File: config.mk
export PLATFORM = asap7
export DESIGN_NAME = ram_port_arbiter
export DESIGN_NICKNAME = d
export VERILOG_FILES = /design/src/rtl/ram_port_arbiter.sv
export SDC_FILE = /design/constraint.sdc
export NUM_CORES = 1
export LEC_CHECK = 0
export ABC_CLOCK_PERIOD_IN_PS = 200
export BUFFER_PORTS_ARGS = -buffer_cell BUFx2_ASAP7_75t_R
export CELL_PAD_IN_SITES_DETAIL_PLACEMENT = 1
export CELL_PAD_IN_SITES_GLOBAL_PLACEMENT = 1
export CORE_MARGIN = 2.5
export CORE_UTILIZATION = 24
export CORNER = BC
export CTS_CLUSTER_DIAMETER = 5
export DETAILED_ROUTE_END_ITERATION = 7
export HOLD_SLACK_MARGIN = 10.0
export PLACE_DENSITY = 0.9
export SLEW_MARGIN = 25
export SYNTH_ARGS = -nofsm -noshare
export SYNTH_HDL_FRONTEND = slang
export SYNTH_SLANG_ARGS = --single-unit
File: constraint.sdc
# times in ps, capacitances in fF
create_clock -name clk -period 200 [get_ports clk]
set_input_delay 10 -clock clk [delete_from_list [all_inputs] [get_ports clk]]
set_output_delay 10 -clock clk [all_outputs]
set_load 2 [all_outputs]
File: src/rtl/ram_port_arbiter.sv
// Two-port round-robin front end for one single-port RAM, with a zero-fill walk after reset
// and a latency-matched tag pipe that steers read data back to the requesting port.
module ram_port_arbiter #(
    parameter int ADDRWIDTH      = 8,
    parameter int DATAWIDTH      = 16,
    parameter int RD_LATENCY     = 1,
    parameter int CLEAR_ON_RESET = 1
) (
    input  logic                 clk,
    input  logic                 rst_n,
    input  logic                 req_a,
    input  logic                 wr_a,
    input  logic [ADDRWIDTH-1:0] addr_a,
    input  logic [DATAWIDTH-1:0] wdata_a,
    output logic                 gnt_a,
    output logic                 rvalid_a,
    output logic [DATAWIDTH-1:0] rdata_a,
    input  logic                 req_b,
    input  logic                 wr_b,
    input  logic [ADDRWIDTH-1:0] addr_b,
    input  logic [DATAWIDTH-1:0] wdata_b,
    output logic                 gnt_b,
    output logic                 rvalid_b,
    output logic [DATAWIDTH-1:0] rdata_b,
    output logic                 ready,
    output logic                 mem_wr,
    output logic [ADDRWIDTH-1:0] mem_address,
    output logic [DATAWIDTH-1:0] mem_write_data,
    input  logic [DATAWIDTH-1:0] mem_read_data,
    output logic                 state_dbg
);

    typedef enum logic {ST_CLEAR = 1'b0, ST_RUN = 1'b1} state_t;

    localparam state_t                 RESET_STATE = (CLEAR_ON_RESET != 0) ? ST_CLEAR : ST_RUN;
    localparam logic [ADDRWIDTH-1:0]   LAST_ADDR   = '1;

    state_t                 state;
    state_t                 state_next;
    logic [ADDRWIDTH-1:0]   clr_cnt;
    logic                   last_b;
    logic                   run;
    logic                   push;
    logic [RD_LATENCY-1:0]  tag_valid;
    logic [RD_LATENCY-1:0]  tag_port;

    // Handshake: a request (req_x with stable wr/addr/wdata) is accepted in the cycle its
    // gnt_x is high; the requester keeps req_x up until then and may drop or reissue after.
    assign run   = (state == ST_RUN);
    assign gnt_a = run && req_a && (!req_b || last_b);
    assign gnt_b = run && req_b && !gnt_a;
    assign push  = (gnt_a && !wr_a) || (gnt_b && !wr_b);

    always_ff @(posedge clk or negedge rst_n) begin
        if (!rst_n) begin
            state <= RESET_STATE;
        end else begin
            state <= state_next;
        end
    end

    always_comb begin
        state_next = state;
        if (state == ST_CLEAR && clr_cnt == LAST_ADDR) begin
            state_next = ST_RUN;
        end
    end

    always_comb begin
        ready          = 1'b0;
        mem_wr         = 1'b0;
        mem_address    = '0;
        mem_write_data = '0;
        case (state)
            ST_CLEAR: begin
                mem_wr      = 1'b1;
                mem_address = clr_cnt;
            end
            ST_RUN: begin
                ready = 1'b1;
                if (gnt_a) begin
                    mem_wr         = wr_a;
                    mem_address    = addr_a;
                    mem_write_data = wdata_a;
                end else if (gnt_b) begin
                    mem_wr         = wr_b;
                    mem_address    = addr_b;
                    mem_write_data = wdata_b;
                end
            end
            default: ;
        endcase
    end

    always_ff @(posedge clk or negedge rst_n) begin
        if (!rst_n) begin
            clr_cnt <= '0;
        end else if (state == ST_CLEAR) begin
            clr_cnt <= clr_cnt + 1'b1;
        end
    end

    // last_b starts at 1 so the first tie after reset goes to port A.
    always_ff @(posedge clk or negedge rst_n) begin
        if (!rst_n) begin
            last_b <= 1'b1;
        end else if (gnt_a) begin
            last_b <= 1'b0;
        end else if (gnt_b) begin
            last_b <= 1'b1;
        end
    end

    always_ff @(posedge clk or negedge rst_n) begin
        if (!rst_n) begin
            tag_valid <= '0;
            tag_port  <= '0;
        end else begin
            tag_valid[0] <= push;
            tag_port[0]  <= gnt_b;
            for (int i = 1; i < RD_LATENCY; i++) begin
                tag_valid[i] <= tag_valid[i-1];
                tag_port[i]  <= tag_port[i-1];
            end
        end
    end

    assign rvalid_a  = tag_valid[RD_LATENCY-1] && !tag_port[RD_LATENCY-1];
    assign rvalid_b  = tag_valid[RD_LATENCY-1] &&  tag_port[RD_LATENCY-1];
    assign rdata_a   = mem_read_data;
    assign rdata_b   = mem_read_data;
    assign state_dbg = state;

endmodule

======== Word-level counts from Yosys, hierarchy flattened ========
Cells that the tools add are included.
W data, S select, Z words.
word-level totals
  logic and storage cells ................. 37
  register bits ........................... 12
  output and inout bits ................... 63
operators by class
  add/sub/neg operators ................... 1
  bitwise operators ....................... 1
  multiplexer cells ....................... 12
  eq/ne operators ......................... 1
  reduce and logical (&&, ||, !) cells .... 17
operators by type and width
  operator               number
  $mux W16               3
  $mux W8                2
  $pmux W8 S2            1
  $logic_and A1 B1 Y1    9
  $add A8 B1 Y8 const B  1
  $eq A8 B8 Y1 const B   1
  $logic_not A1 Y1       5
  $mux W1                5
  $logic_or A1 B1 Y1     2
  $pmux W1 S2            1
  $reduce_bool A2 Y1     1
  $not A1 Y1             1

======== Logic depth before layout (Yosys ltp) ========
Gate-level depths: netlist of the first run.
  depth after elaboration ................. 8
  mapped depth ............................ 5

======== Worst setup path before layout of the first run ========
No wires, ideal clock.
  path kind ............................... register to output
  start ................................... register last_b
  end ..................................... output mem_address[5]
  slack ................................... 30.6 ps
  required time ........................... 190.0 ps
  cell stages (with the launch flop) ...... 6
  arrival ................................. 159.4 ps
  cells stage by stage .................... DFFASRHQNx1 > AND2x2 > OR3x2 > AND3x2 > BUFx3 > AO222x2
on the way
  cells in the longest elaborated chain, start to end .. 7
ends and longest elaborated chain
  element                 RTL line  source
  from (decl)             41        logic last_b;
  from (signal assigned)  106       last_b <= 1'b1;
  from (signal assigned)  108       last_b <= 1'b0;
  from (signal assigned)  110       last_b <= 1'b1;
  $logic_or A1 B1 Y1 *    50        assign gnt_a = run && req_a && (!req_b || last_b);
  $logic_and A1 B1 Y1 *   50
  $logic_not A1 Y1        51        assign gnt_b = run && req_b && !gnt_a;
  $logic_and A1 B1 Y1     51
  $mux W8                 85        end else if (gnt_b) begin
  $mux W8 *               81        if (gnt_a) begin
  $pmux W8 S2 *           74        case (state)
  to (decl)               27        output logic [ADDRWIDTH-1:0] mem_address,
Mark *: on every way between the ends. The rest lies on a longest branch, timed or not.

======== Worst setup path after layout of the first run ========
  start ................................... register last_b
  end ..................................... output mem_write_data[7]
on the way
  cells in the longest elaborated chain, start to end .. 7
ends and longest elaborated chain
  element                RTL line  source
  $logic_or A1 B1 Y1 *   50
  $logic_and A1 B1 Y1 *  50
  $logic_not A1 Y1       51
  $logic_and A1 B1 Y1    51
  $mux W16               85
  $mux W16 *             81
  $mux W16 *             74
  to (decl)              28        output logic [DATAWIDTH-1:0] mem_write_data,
Marks and branches as above.

==> flow_metrics.tcl, run 1 <==
set metrics [dict create \
    clockBufferDepth 2 \
    gr-usage-m4_pct 4.69 \
    power_density_nw_per_um2 6950 \
    ir_drop_uv 2030 \
    layout.cell_area.non_filler_um2 23.8 \
    drt-total-wl_um 640 \
    skew_ps 1.71 \
    hold_path.class "input pin to asynchronous set/reset pin" \
    root_buffer_master "BUFx2_ASAP7_75t_R" \
    wl_m2_um 183 \
    setup_ws_ps -9.23 \
    arrival_ps 199 \
    rr_endpoint "clr_cnt[7]" \
    cp-end-kind "output port" \
    violations "negative setup slack" \
    synth_seq_area_share_pct 29.8 \
    utilization_pct 39.9 \
    clock_latency_ps 30 \
    avgRoutedWirePerCell_um 2.45 \
    power.total_mw 0.165 \
    vias 1549 \
    finalWeightedCongestion 0.502 \
    grt_pass1_vias 1562 \
    clock_slew_seen_by_the_registers_of_the_worst_setup_and_hold_paths_ps 17 \
    synth.cell_area_um2 15.3 \
    m4RoutedLength_um 121 \
    drv_slew 0 \
    worstRegToRegCells 5 \
    postRouteAntennaNets 0 \
    n_antenna_cell 0 \
    placed_area_um2 21.0 \
    area.growth.synth_to_final_pct 56.1 \
    start_util_pct 25.6 \
    final-instance-count-excl-fill 261 \
    grt_first_pass_wirelength_um 889 \
    hold_slack_ps 14.5 \
    drt_pass1_iterations 4 \
    criticalPathCategory "flop to output port" \
    drv_cap 0 \
    synth-seq-cells 12 \
    final_hold_viol_count 0 \
    post_drt_via_cell_ratio 5.93 \
    grt.m2_usage_pct 6.24 \
    status "finished with violations" \
    synth_ff_type "DFFASRHQNx1_ASAP7_75t_R" \
    gate_count_after_technology_mapping 123 \
    overall_die_height_um 13.0 \
    grt_busiest_layer "M3" \
    die-area_um2 168 \
    reg2reg_slack_ps 13 \
    critical_path_required_ps 190 \
    fp.dieW_um 13.0 \
    htree_num_levels 1 \
    drtIter0Drc 59 \
    routed-wl-m3_um 230 \
    final_layout_size_suffix_gt1_share_pct 68.8 \
    core_area_um2 59.6 \
    portBuffers 84 \
    period_share_pct 105 \
    synth_cell_type_count 25 \
    m3_usage_pct 7.11 \
    crit_path_start_kind "flop" \
    dp_worst_setup_slack_ps 6.34 \
    slew_headroom_pct 86.9 \
    max_freq_ghz 4.78 \
    fp-row-count 28 \
    max_slew.worst_pin.slew_ps 42.0 \
    setup_repair_after_global_routing_missed_its_margin "true" \
    asyncSetResetFlopFracSynth_pct 100 \
    route.detailed.drc 0 \
    critical_path.max_fanout 5 \
    crit-reg2reg-launch "state_dbg" \
    layout.cells.most_common "BUFx2_ASAP7_75t_R" \
    total_routing_usage_reported_by_global_routing_pct 4.25 \
    cell_count_post_placement 240 \
    final_setup_violations 22 \
    tritoncts_clock_tree "built" \
    leakagePower_nw 15.9 \
    fin_setup_tns_ps -143 \
    ys.warnings.count 1 \
    most-common-layout-cells "82 x BUFx2_ASAP7_75t_R, 15 x BUFx3_ASAP7_75t_R, 13 x AO22x2_ASAP7_75t_R" \
    largest_net_degree_at_the_start_of_global_routing 28 \
    nets 276 \
    cts_inserted_buffers 3 \
    finalWorstPathRequiredPeriod_ps 209 \
    clock_sinks 12 \
    top_level_ports 133 \
    place.detailed.hpwl_um 527 \
    grt_remaining_overflow 0 \
    syn_area_per_cell_um2 0.124 \
]
## metal layers
metal	vias to the layer above	share of wire (%)
M6	0	0.47
M1	557	-
M3	128	36
M2	750	29
M7	-	0
M4	102	19
M5	12	16
## registers in the layout, summed over array words and instances (netlist names)
signal,cells
clr_cnt,8
last_b,1
state_dbg,1
tag_port,1
tag_valid,1
## cell usage after synthesis, types with 3 or more instances
master | count | area (µm²)
AO222x2_ASAP7_75t_R | 3 | 0.525
AND4x1_ASAP7_75t_R | 4 | 0.408
AO22x2_ASAP7_75t_R | 8 | 1.17
BUFx3_ASAP7_75t_R | 4 | 0.350
AO21x1_ASAP7_75t_R | 3 | 0.262
AO22x1_ASAP7_75t_R | 9 | 1.18
AND2x2_ASAP7_75t_R | 4 | 0.350
DFFASRHQNx1_ASAP7_75t_R | 12 | 4.55
BUFx2_ASAP7_75t_R | 35 | 2.55
INVx1_ASAP7_75t_R | 12 | 0.525
XNOR2x2_ASAP7_75t_R | 5 | 0.802
OAI21x1_ASAP7_75t_R | 3 | 0.350
OR3x1_ASAP7_75t_R | 3 | 0.262
AO221x1_ASAP7_75t_R | 5 | 0.729
## where the power goes
| group | leakage [nW] | internal (mW) | switching (mW) |
|---|---|---|---|
| clock | 0.283 | 0.0425 | 0.0315 |
| combinational | 14.3 | 0.0203 | 0.0121 |
| sequential | 1.33 | 0.0589 | 0 |
## critical path, cell delays in order (launching register included)
cell and delay, ps:
DFFASRHQNx1_ASAP7_75t_R 43, AND2x2_ASAP7_75t_R 18, OR3x2_ASAP7_75t_R 32, AND3x4_ASAP7_75t_R 28, BUFx6f_ASAP7_75t_R 14, AO22x2_ASAP7_75t_R 19, BUFx6f_ASAP7_75t_R 12
## final cells by class
type | instances | area, µm²
tie | 12 | 0.525
clock buffer | 4 | 0.394
fill | 393 | 35.8
sequential | 12 | 4.55
timing repair buffer | 102 | 8.24
multi-input combinational | 60 | 7.67
timing repair inverter | 1 | 0.0875
tap | 56 | 1.63
inverter | 14 | 0.714
## cells by family (layout without fill, tap and decap cells)
logic type,count (synthesis),in the layout,share of synthesized area (%)
other cells,1,12,0.287
simple gates,20,23,12.4
buf+inv,53,121,23.4
flops,12,12,29.8
xor+xnor,6,6,6.41
compound gates,31,31,27.6
## how the worst max path moves through the flow
stage / from / end / cells after the start
CTS: last_b / mem_write_data[7] / 6
floorplan: last_b / mem_address[5] / 5
detailed placement: last_b / mem_write_data[7] / 6
global route: last_b / mem_write_data[11] / 6
global placement: last_b / mem_write_data[7] / 6
finish: last_b / mem_write_data[7] / 6
## timing repair
item | in CTS | in global routing
pin swaps | 9 | 7
setup endpoints to repair | 25 | 25
setup buffers | 2 | 2
endpoints found under the hold margin | 14 | 0
hold buffers | 9 | 0
gates resized for setup | 13 | 21
gates cloned | 2 | 2
(Power assumes the default switching activity.)
==> run 2, diff against run 1 <==
--- a/config.mk
+++ b/config.mk
@@ -5,17 +5,17 @@
 export SDC_FILE = /design/constraint.sdc
 export NUM_CORES = 1
 export LEC_CHECK = 0
-export ABC_CLOCK_PERIOD_IN_PS = 200
+export ABC_CLOCK_PERIOD_IN_PS = 250
 export BUFFER_PORTS_ARGS = -buffer_cell BUFx2_ASAP7_75t_R
 export CELL_PAD_IN_SITES_DETAIL_PLACEMENT = 1
 export CELL_PAD_IN_SITES_GLOBAL_PLACEMENT = 1
 export CORE_MARGIN = 2.5
-export CORE_UTILIZATION = 24
+export CORE_UTILIZATION = 26
 export CORNER = BC
 export CTS_CLUSTER_DIAMETER = 5
 export DETAILED_ROUTE_END_ITERATION = 7
 export HOLD_SLACK_MARGIN = 10.0
-export PLACE_DENSITY = 0.9
+export PLACE_DENSITY = 0.95
 export SLEW_MARGIN = 25
 export SYNTH_ARGS = -nofsm -noshare
 export SYNTH_HDL_FRONTEND = slang
==> constraint.sdc (replaced) <==
# times in ps, capacitances in fF
create_clock -name clk -period 250 [get_ports clk]
set_input_delay 12.5 -clock clk [delete_from_list [all_inputs] [get_ports clk]]
set_output_delay 12.5 -clock clk [all_outputs]
set_load 2 [all_outputs]
==> run 2 against run 1 <==
Net effect:
- the run now ends clean
- die area is 4.8% lower
- final cell count is 5.7% lower
- register-to-register slack better by 45 ps
- global-route usage hardly changed
- wire length is 8.4% lower
- count of clock-buffer cells in the layout stayed put
- via count is 5.7% lower
- clock power is 18% lower
- sequential power is 20% lower
- critical path depth is 1 lower
- sequential cell count stayed put
- final area is 9.3% lower
- highest routed layer unchanged
==> flow_metrics.tcl, run 2 (synthesis results as in run 1) <==
set metrics [dict create \
    status "completed" \
    grt_pass1_vias 1503 \
    clock_latency_ps 31 \
    fin_setup_tns_ps 0 \
    grt_first_pass_wirelength_um 842 \
    swShare_pct 26.8 \
    fp.dieW_um 12.7 \
    nets 263 \
    skew_ps 1.92 \
    criticalPathCategory "flop to output port" \
    fp-row-count 27 \
    critPathSlowestCell "DFFASRHQNx1_ASAP7_75t_R" \
    core_area_um2 55.5 \
    setup_ws_ps 11.3 \
    layout.cell_area.non_filler_um2 21.6 \
    timing.critical_path.from "last_b" \
    period_share_pct 95.5 \
    start_util_pct 27.5 \
    dp_worst_setup_slack_ps 50.2 \
    layout.cells.most_common "BUFx2_ASAP7_75t_R" \
    finalWeightedCongestion 0.518 \
    final_setup_violations 0 \
    worst_path_largest_cell_delay_ps 47 \
    tritoncts_clock_tree "built" \
    drv_cap 0 \
    n_antenna_cell 0 \
    drv_slew 0 \
    clock_slew_seen_by_the_registers_of_the_worst_setup_and_hold_paths_ps 18 \
    n_fill_cell 386 \
    routed-wl-m3_um 219 \
    postRouteAntennaNets 0 \
    wl_m2_um 146 \
    power.internal_mw 0.0972 \
    drtIter0Drc 44 \
    ir_drop_uv 1300 \
    place.detailed.hpwl_um 510 \
    m4RoutedLength_um 77 \
    critical_path.max_fanout 23 \
    clock_sinks 12 \
    cts_inserted_buffers 3 \
    topRoutingLayerUsed "M6" \
    leakagePower_nw 12.5 \
    post_drt_via_cell_ratio 5.93 \
    share_of_total_power_in_combinational_logic_pct 18.9 \
    cts_resized 0 \
    post_cts.repair.setup_buffers 0 \
    drt-total-wl_um 586 \
    largest_net_degree_at_the_start_of_global_routing 28 \
    vias 1460 \
    largest_reg_flops 8 \
    cp-end-kind "output port" \
    top_level_ports 133 \
    crit_path_start_kind "flop" \
    overall_die_height_um 12.7 \
    area.growth.synth_to_final_pct 41.6 \
    arrival_ps 226 \
    timing.hold.worst.start "req_b" \
    crit-reg2reg-launch "state_dbg" \
    timing.critical_path.cells "AND2x2 -> OR3x2 -> AND3x2 -> AO222x2 -> BUFx2" \
    cts_hold_buf 8 \
    die-area_um2 160 \
    root_buffer_master "BUFx2_ASAP7_75t_R" \
    grt_remaining_overflow 0 \
    max_slew.worst_pin.slew_ps 64.5 \
    max_freq_ghz 4.19 \
    net-switching-power_mw 0.0357 \
    seqPwrFrac_pct 35.5 \
    power_density_nw_per_um2 6150 \
    hold_path.class "input pin to flop" \
    finalWorstPathRequiredPeriod_ps 239 \
    total_routing_usage_reported_by_global_routing_pct 4.26 \
    route.detailed.drc 0 \
    most-common-layout-cells "95 x BUFx2_ASAP7_75t_R, 12 x INVx1_ASAP7_75t_R, 12 x DFFASRHQNx1_ASAP7_75t_R, 12 x TIEHIx1_ASAP7_75t_R, 9 x AO22x1_ASAP7_75t_R" \
    avgRoutedWirePerCell_um 2.38 \
    slew_headroom_pct 79.9 \
    setup_repair_after_global_routing_missed_its_margin "false" \
    clockBufferDepth 2 \
    final_hold_viol_count 0 \
    drt_pass1_iterations 3 \
    critical_path_required_ps 238 \
    final_layout_size_suffix_gt1_share_pct 64.1 \
    placed_area_um2 20.6 \
    clkPwrFrac_pct 45.6 \
    most_flop_heavy_register "clr_cnt" \
    portBuffers 84 \
    htree_num_levels 1 \
]
run 2: cell count changes in the layout (fill, tap and decap cells not counted), moves of 2 or more:
cell,before,now
BUFx3_ASAP7_75t_R,15,1
BUFx2_ASAP7_75t_R,82,95
BUFx6f_ASAP7_75t_R,8,0
AO22x1_ASAP7_75t_R,4,9
AO22x2_ASAP7_75t_R,13,8
AND3x4_ASAP7_75t_R,2,0
run 2: stage by stage:
step | util [%] | cells | power, mW | hold WS, ps
2_1_floorplan | - | 134 | 0.0668 | -13.3
3_3_place_gp | 37.1 | 234 | 0.0709 | 17.1
3_5_place_dp | 37.1 | 234 | 0.0712 | 17.0
4_1_cts | 38.9 | 246 | 0.134 | 10.2
5_1_grt | 38.9 | 246 | 0.137 | 10.7
6_report | 38.9 | 246 | 0.133 | 10.1
run 2: critical path, delay by kind of cell (launching register included):
family / cells / cell delay [ps]
AND/OR/NAND/NOR: 3 / 85
AO/OA/AOI/OAI: 1 / 39
flip-flops: 1 / 47
buffers and inverters: 1 / 16
run 2: final cells by class:
type | instances | area (µm²) | area share, %
multi-input combinational | 57 | 7.09 | 32.8
timing repair buffer | 93 | 6.79 | 31.5
sequential | 12 | 4.55 | 21.1
tap | 54 | 1.57 | 7.29
inverter | 14 | 0.671 | 3.11
tie | 12 | 0.525 | 2.43
clock buffer | 4 | 0.394 | 1.82
run 2: path summary, 6_finish.rpt:
path,end,slack [ps],depth (start not counted)
max in group asynchronous,last_b,207,4
max,mem_address[5],11,5
min,last_b,10,4
min in group asynchronous,clr_cnt[7],16,4
max reg2reg,clr_cnt[7],59,5
min reg2reg,clr_cnt[6],48,2
run 2: power groups by stage:
| stage | Combinational, mW | Clock (mW) | Sequential (mW) |
|---|---|---|---|
| after detailed placement | 0.0227 | 0 | 0.0485 |
| after floorplan | 0.0183 | 0 | 0.0485 |
| after CTS | 0.0252 | 0.0612 | 0.0471 |
| after global placement | 0.0224 | 0 | 0.0485 |
| final | 0.0251 | 0.0606 | 0.0471 |
| after global routing | 0.0265 | 0.0633 | 0.0471 |
run 2: routing by layer:
| layer | global-route usage (%) | vias up |
|---|---|---|
| M2 | 5.93 | 691 |
| M7 | 0 | - |
| M4 | 3.18 | 112 |
| M1 | - | 525 |
| M5 | 5.41 | 24 |
| M3 | 6.85 | 108 |
| M6 | 0.451 | 0 |
==> run 3, diff against run 2 <==
--- a/config.mk
+++ b/config.mk
@@ -5,12 +5,13 @@
 export SDC_FILE = /design/constraint.sdc
 export NUM_CORES = 1
 export LEC_CHECK = 0
+export ABC_AREA = 1
 export ABC_CLOCK_PERIOD_IN_PS = 250
 export BUFFER_PORTS_ARGS = -buffer_cell BUFx2_ASAP7_75t_R
 export CELL_PAD_IN_SITES_DETAIL_PLACEMENT = 1
 export CELL_PAD_IN_SITES_GLOBAL_PLACEMENT = 1
 export CORE_MARGIN = 2.5
-export CORE_UTILIZATION = 26
+export CORE_UTILIZATION = 28
 export CORNER = BC
 export CTS_CLUSTER_DIAMETER = 5
 export DETAILED_ROUTE_END_ITERATION = 7
==> run 3 against run 2 <==
Net effect:
- wire length grew 3.2%
- register-to-register slack gained 17 ps
- sequential cell count is the same
- final cell count grew 20%
- clock power shrank 39%
- global-route usage is essentially flat
- critical path depth grew 1
- critical endpoint is now mem_address[0]
==> flow_metrics.tcl, run 3 <==
set metrics [dict create \
    layout.cells.most_common "BUFx2_ASAP7_75t_R" \
    largest_net_degree_at_the_start_of_global_routing 19 \
    htree_num_levels 1 \
    area.growth.synth_to_final_pct 35.4 \
    ys_top_cells_by_count "35 x BUFx2_ASAP7_75t_R, 23 x INVx1_ASAP7_75t_R, 19 x AO21x1_ASAP7_75t_R, 17 x AND3x1_ASAP7_75t_R, 16 x NOR2x1_ASAP7_75t_R" \
    grt_first_pass_wirelength_um 878 \
    leakagePower_nw 14.6 \
    drt-total-wl_um 605 \
    cts_inserted_buffers 3 \
    avgRoutedWirePerCell_um 2.05 \
    fin_setup_tns_ps 0 \
    die-area_um2 169 \
    synth.largest_area_cell "DFFASRHQNx1_ASAP7_75t_R" \
    synthDominantCellAreaShare_pct 25.4 \
    rr_endpoint "tag_valid" \
    layout.cell_area.non_filler_um2 24.2 \
    drt_pass1_iterations 4 \
    syn_area_per_cell_um2 0.106 \
    finalWorstPathRequiredPeriod_ps 237 \
    gr-usage-m4_pct 0.953 \
    share_of_total_power_in_combinational_logic_pct 26.0 \
    clkPwrFrac_pct 32.4 \
    seqPwrFrac_pct 41.7 \
    finalWeightedCongestion 0.536 \
    grt_pass1_vias 1720 \
    ys.warnings.count 1 \
    drv_slew 0 \
    most_flop_heavy_register "clr_cnt" \
    fp.dieW_um 13.0 \
    m3_usage_pct 7.91 \
    overall_die_height_um 13.0 \
    top_level_ports 133 \
    place.detailed.hpwl_um 554 \
    cp-end-kind "output port" \
    post_cts.repair.setup_buffers 0 \
    slew_headroom_pct 71.4 \
    most-common-layout-cells "94 x BUFx2_ASAP7_75t_R, 23 x INVx1_ASAP7_75t_R, 19 x AO21x1_ASAP7_75t_R, 17 x AND3x1_ASAP7_75t_R, 16 x NOR2x1_ASAP7_75t_R" \
    route.detailed.drc 0 \
    drv_cap 0 \
    criticalPathCategory "flop to output port" \
    placed_area_um2 23.5 \
    swShare_pct 30.0 \
    status "completed" \
    crit-reg2reg-launch "state_dbg" \
    grt_busiest_layer "M3" \
    yosys.cell_count.top_type "BUFx2_ASAP7_75t_R" \
    largest_reg_flops 8 \
    grt.m2_usage_pct 6.02 \
    clock_slew_seen_by_the_registers_of_the_worst_setup_and_hold_paths_ps 14 \
    gate_count_after_technology_mapping 169 \
    reg2reg_slack_ps 76 \
    clock_latency_ps 29 \
    drtIter0Drc 37 \
    grt_remaining_overflow 0 \
    portBuffers 84 \
    hold_path.class "input pin to asynchronous set/reset pin" \
    synth_seq_area_share_pct 25.4 \
    total_routing_usage_reported_by_global_routing_pct 4.23 \
    arrival_ps 224 \
    power_density_nw_per_um2 4700 \
    clock_sinks 12 \
    final_setup_violations 0 \
    start_util_pct 29.8 \
    max_slew.worst_pin.slew_ps 91.6 \
    period_share_pct 94.6 \
    root_buffer_master "BUFx2_ASAP7_75t_R" \
    timing.critical_path.from "state_dbg" \
    synth.top_cells.by_area "DFFASRHQNx1_ASAP7_75t_R 25%, BUFx2_ASAP7_75t_R 14%, AO21x1_ASAP7_75t_R 9.3%, AND3x1_ASAP7_75t_R 8.3%, NOR2x1_ASAP7_75t_R 7.8%" \
    post_drt_via_cell_ratio 5.71 \
    setup_repair_after_global_routing_missed_its_margin "false" \
    ir_drop_uv 1700 \
    critical_path_required_ps 238 \
    clockBufferDepth 2 \
    skew_ps 1.53 \
    vias 1683 \
    synth-seq-cells 12 \
    final_layout_size_suffix_gt1_share_pct 43.9 \
    synth_cell_type_count 22 \
    n_antenna_cell 0 \
    synth.cell_area_um2 17.9 \
    worstRegToRegCells 5 \
    core_area_um2 60.0 \
    asyncSetResetFlopFracSynth_pct 100 \
    synth_ff_type "DFFASRHQNx1_ASAP7_75t_R" \
    power.internal_mw 0.0798 \
    critical_path.max_fanout 17 \
    max_freq_ghz 4.23 \
    final_hold_viol_count 0 \
    critical_path.endpoint "mem_address[0]" \
    net-switching-power_mw 0.0341 \
    nets 311 \
    crit_path_start_kind "flop" \
    postRouteAntennaNets 0 \
    fp-row-count 28 \
    tritoncts_clock_tree "built" \
]
==> run 3: cell types whose count changed after synthesis, moves of 8 or more <==
cell                 delta
INVx1_ASAP7_75t_R      +11
AOI21x1_ASAP7_75t_R    +11
AO22x2_ASAP7_75t_R      -8
NOR2x1_ASAP7_75t_R     +15
NAND2x1_ASAP7_75t_R     +9
AO21x1_ASAP7_75t_R     +16
AO22x1_ASAP7_75t_R      -9
AND3x1_ASAP7_75t_R     +17
==> run 3: how the worst min path moves through the flow <==
stage	start	to	slack (ps)	depth (start not counted)
after CTS	rst_n	clr_cnt[6]	18	4
after global routing	rst_n	clr_cnt[6]	18	4
final	rst_n	clr_cnt[6]	18	4
after global placement	rst_n	clr_cnt[5]	17	1
after floorplan	rst_n	last_b	-13	0
after detailed placement	rst_n	clr_cnt[6]	17	1
==> run 3: kinds of logic (layout without fill, tap and decap cells) <==
logic type             Yosys count  in the layout  share of synthesized area (%)
AO/OA/AOI/OAI                   45             45                           26.5
AND/OR/NAND/NOR                 46             46                           23.6
other                            1             12                          0.244
buffers and inverters           63            122                           22.4
flip-flops                      12             12                           25.4
XOR/XNOR                         2              2                           1.79
==> run 3: worst max-delay path: stages, from the launching register on <==
cell and delay [ps]:
DFFASRHQNx1_ASAP7_75t_R 63, NOR2x2_ASAP7_75t_R 35, NAND2x1_ASAP7_75t_R 28, INVx3_ASAP7_75t_R 21
AOI21x1_ASAP7_75t_R 15, OAI21x1_ASAP7_75t_R 10, BUFx2_ASAP7_75t_R 17
==> run 3: layer usage <==
layer	part of all wire [%]	wire, µm	up-vias
M1	-	-	637
M2	23	142	779
M3	43	258	124
M4	5.5	33	118
M5	28	168	23
M6	0.33	2	2
M7	0	0	-
==> run 3: final cells by class <==
| cell class | count | area (µm²) |
|---|---|---|
| Fill cell | 431 | 35.8 |
| Sequential cell | 12 | 4.55 |
| Tap cell | 56 | 1.63 |
| Timing Repair Buffer | 93 | 6.81 |
| Multi-Input combinational cell | 93 | 9.29 |
| Inverter | 26 | 1.20 |
| Clock buffer | 3 | 0.219 |
| Tie cell | 12 | 0.525 |
==> run 3: power by group through the flow <==
| stage | Sequential (mW) | Clock, mW | Combinational (mW) |
|---|---|---|---|
| after global placement | 0.0486 | 0 | 0.0275 |
| after floorplan | 0.0486 | 0 | 0.0228 |
| final | 0.0474 | 0.0369 | 0.0296 |
| after global routing | 0.0473 | 0.0410 | 0.0311 |
| after detailed placement | 0.0486 | 0 | 0.0279 |
| after CTS | 0.0474 | 0.0384 | 0.0296 |
==> run 3: per-stage QoR <==
step	total power [mW]	util (%)	instances	setup slack (ps)	hold slack [ps]
after floorplan	0.0714	-	180	92.8	-13.3
after global placement	0.0761	39.1	285	53.1	17.1
after detailed placement	0.0765	39.1	285	48.2	17.1
after CTS	0.115	40.4	295	14.1	18.2
after global routing	0.119	40.4	295	1.76	18.4
final	0.114	40.4	295	13.5	18.0
==> run 3: timing repair <==
item / 4_1_cts / 5_1_grt
hold endpoints to repair: 14 / 0
hold buffers: 7 / 0
endpoints found under the setup margin: 0 / 0
gates resized for setup: 0 / 0
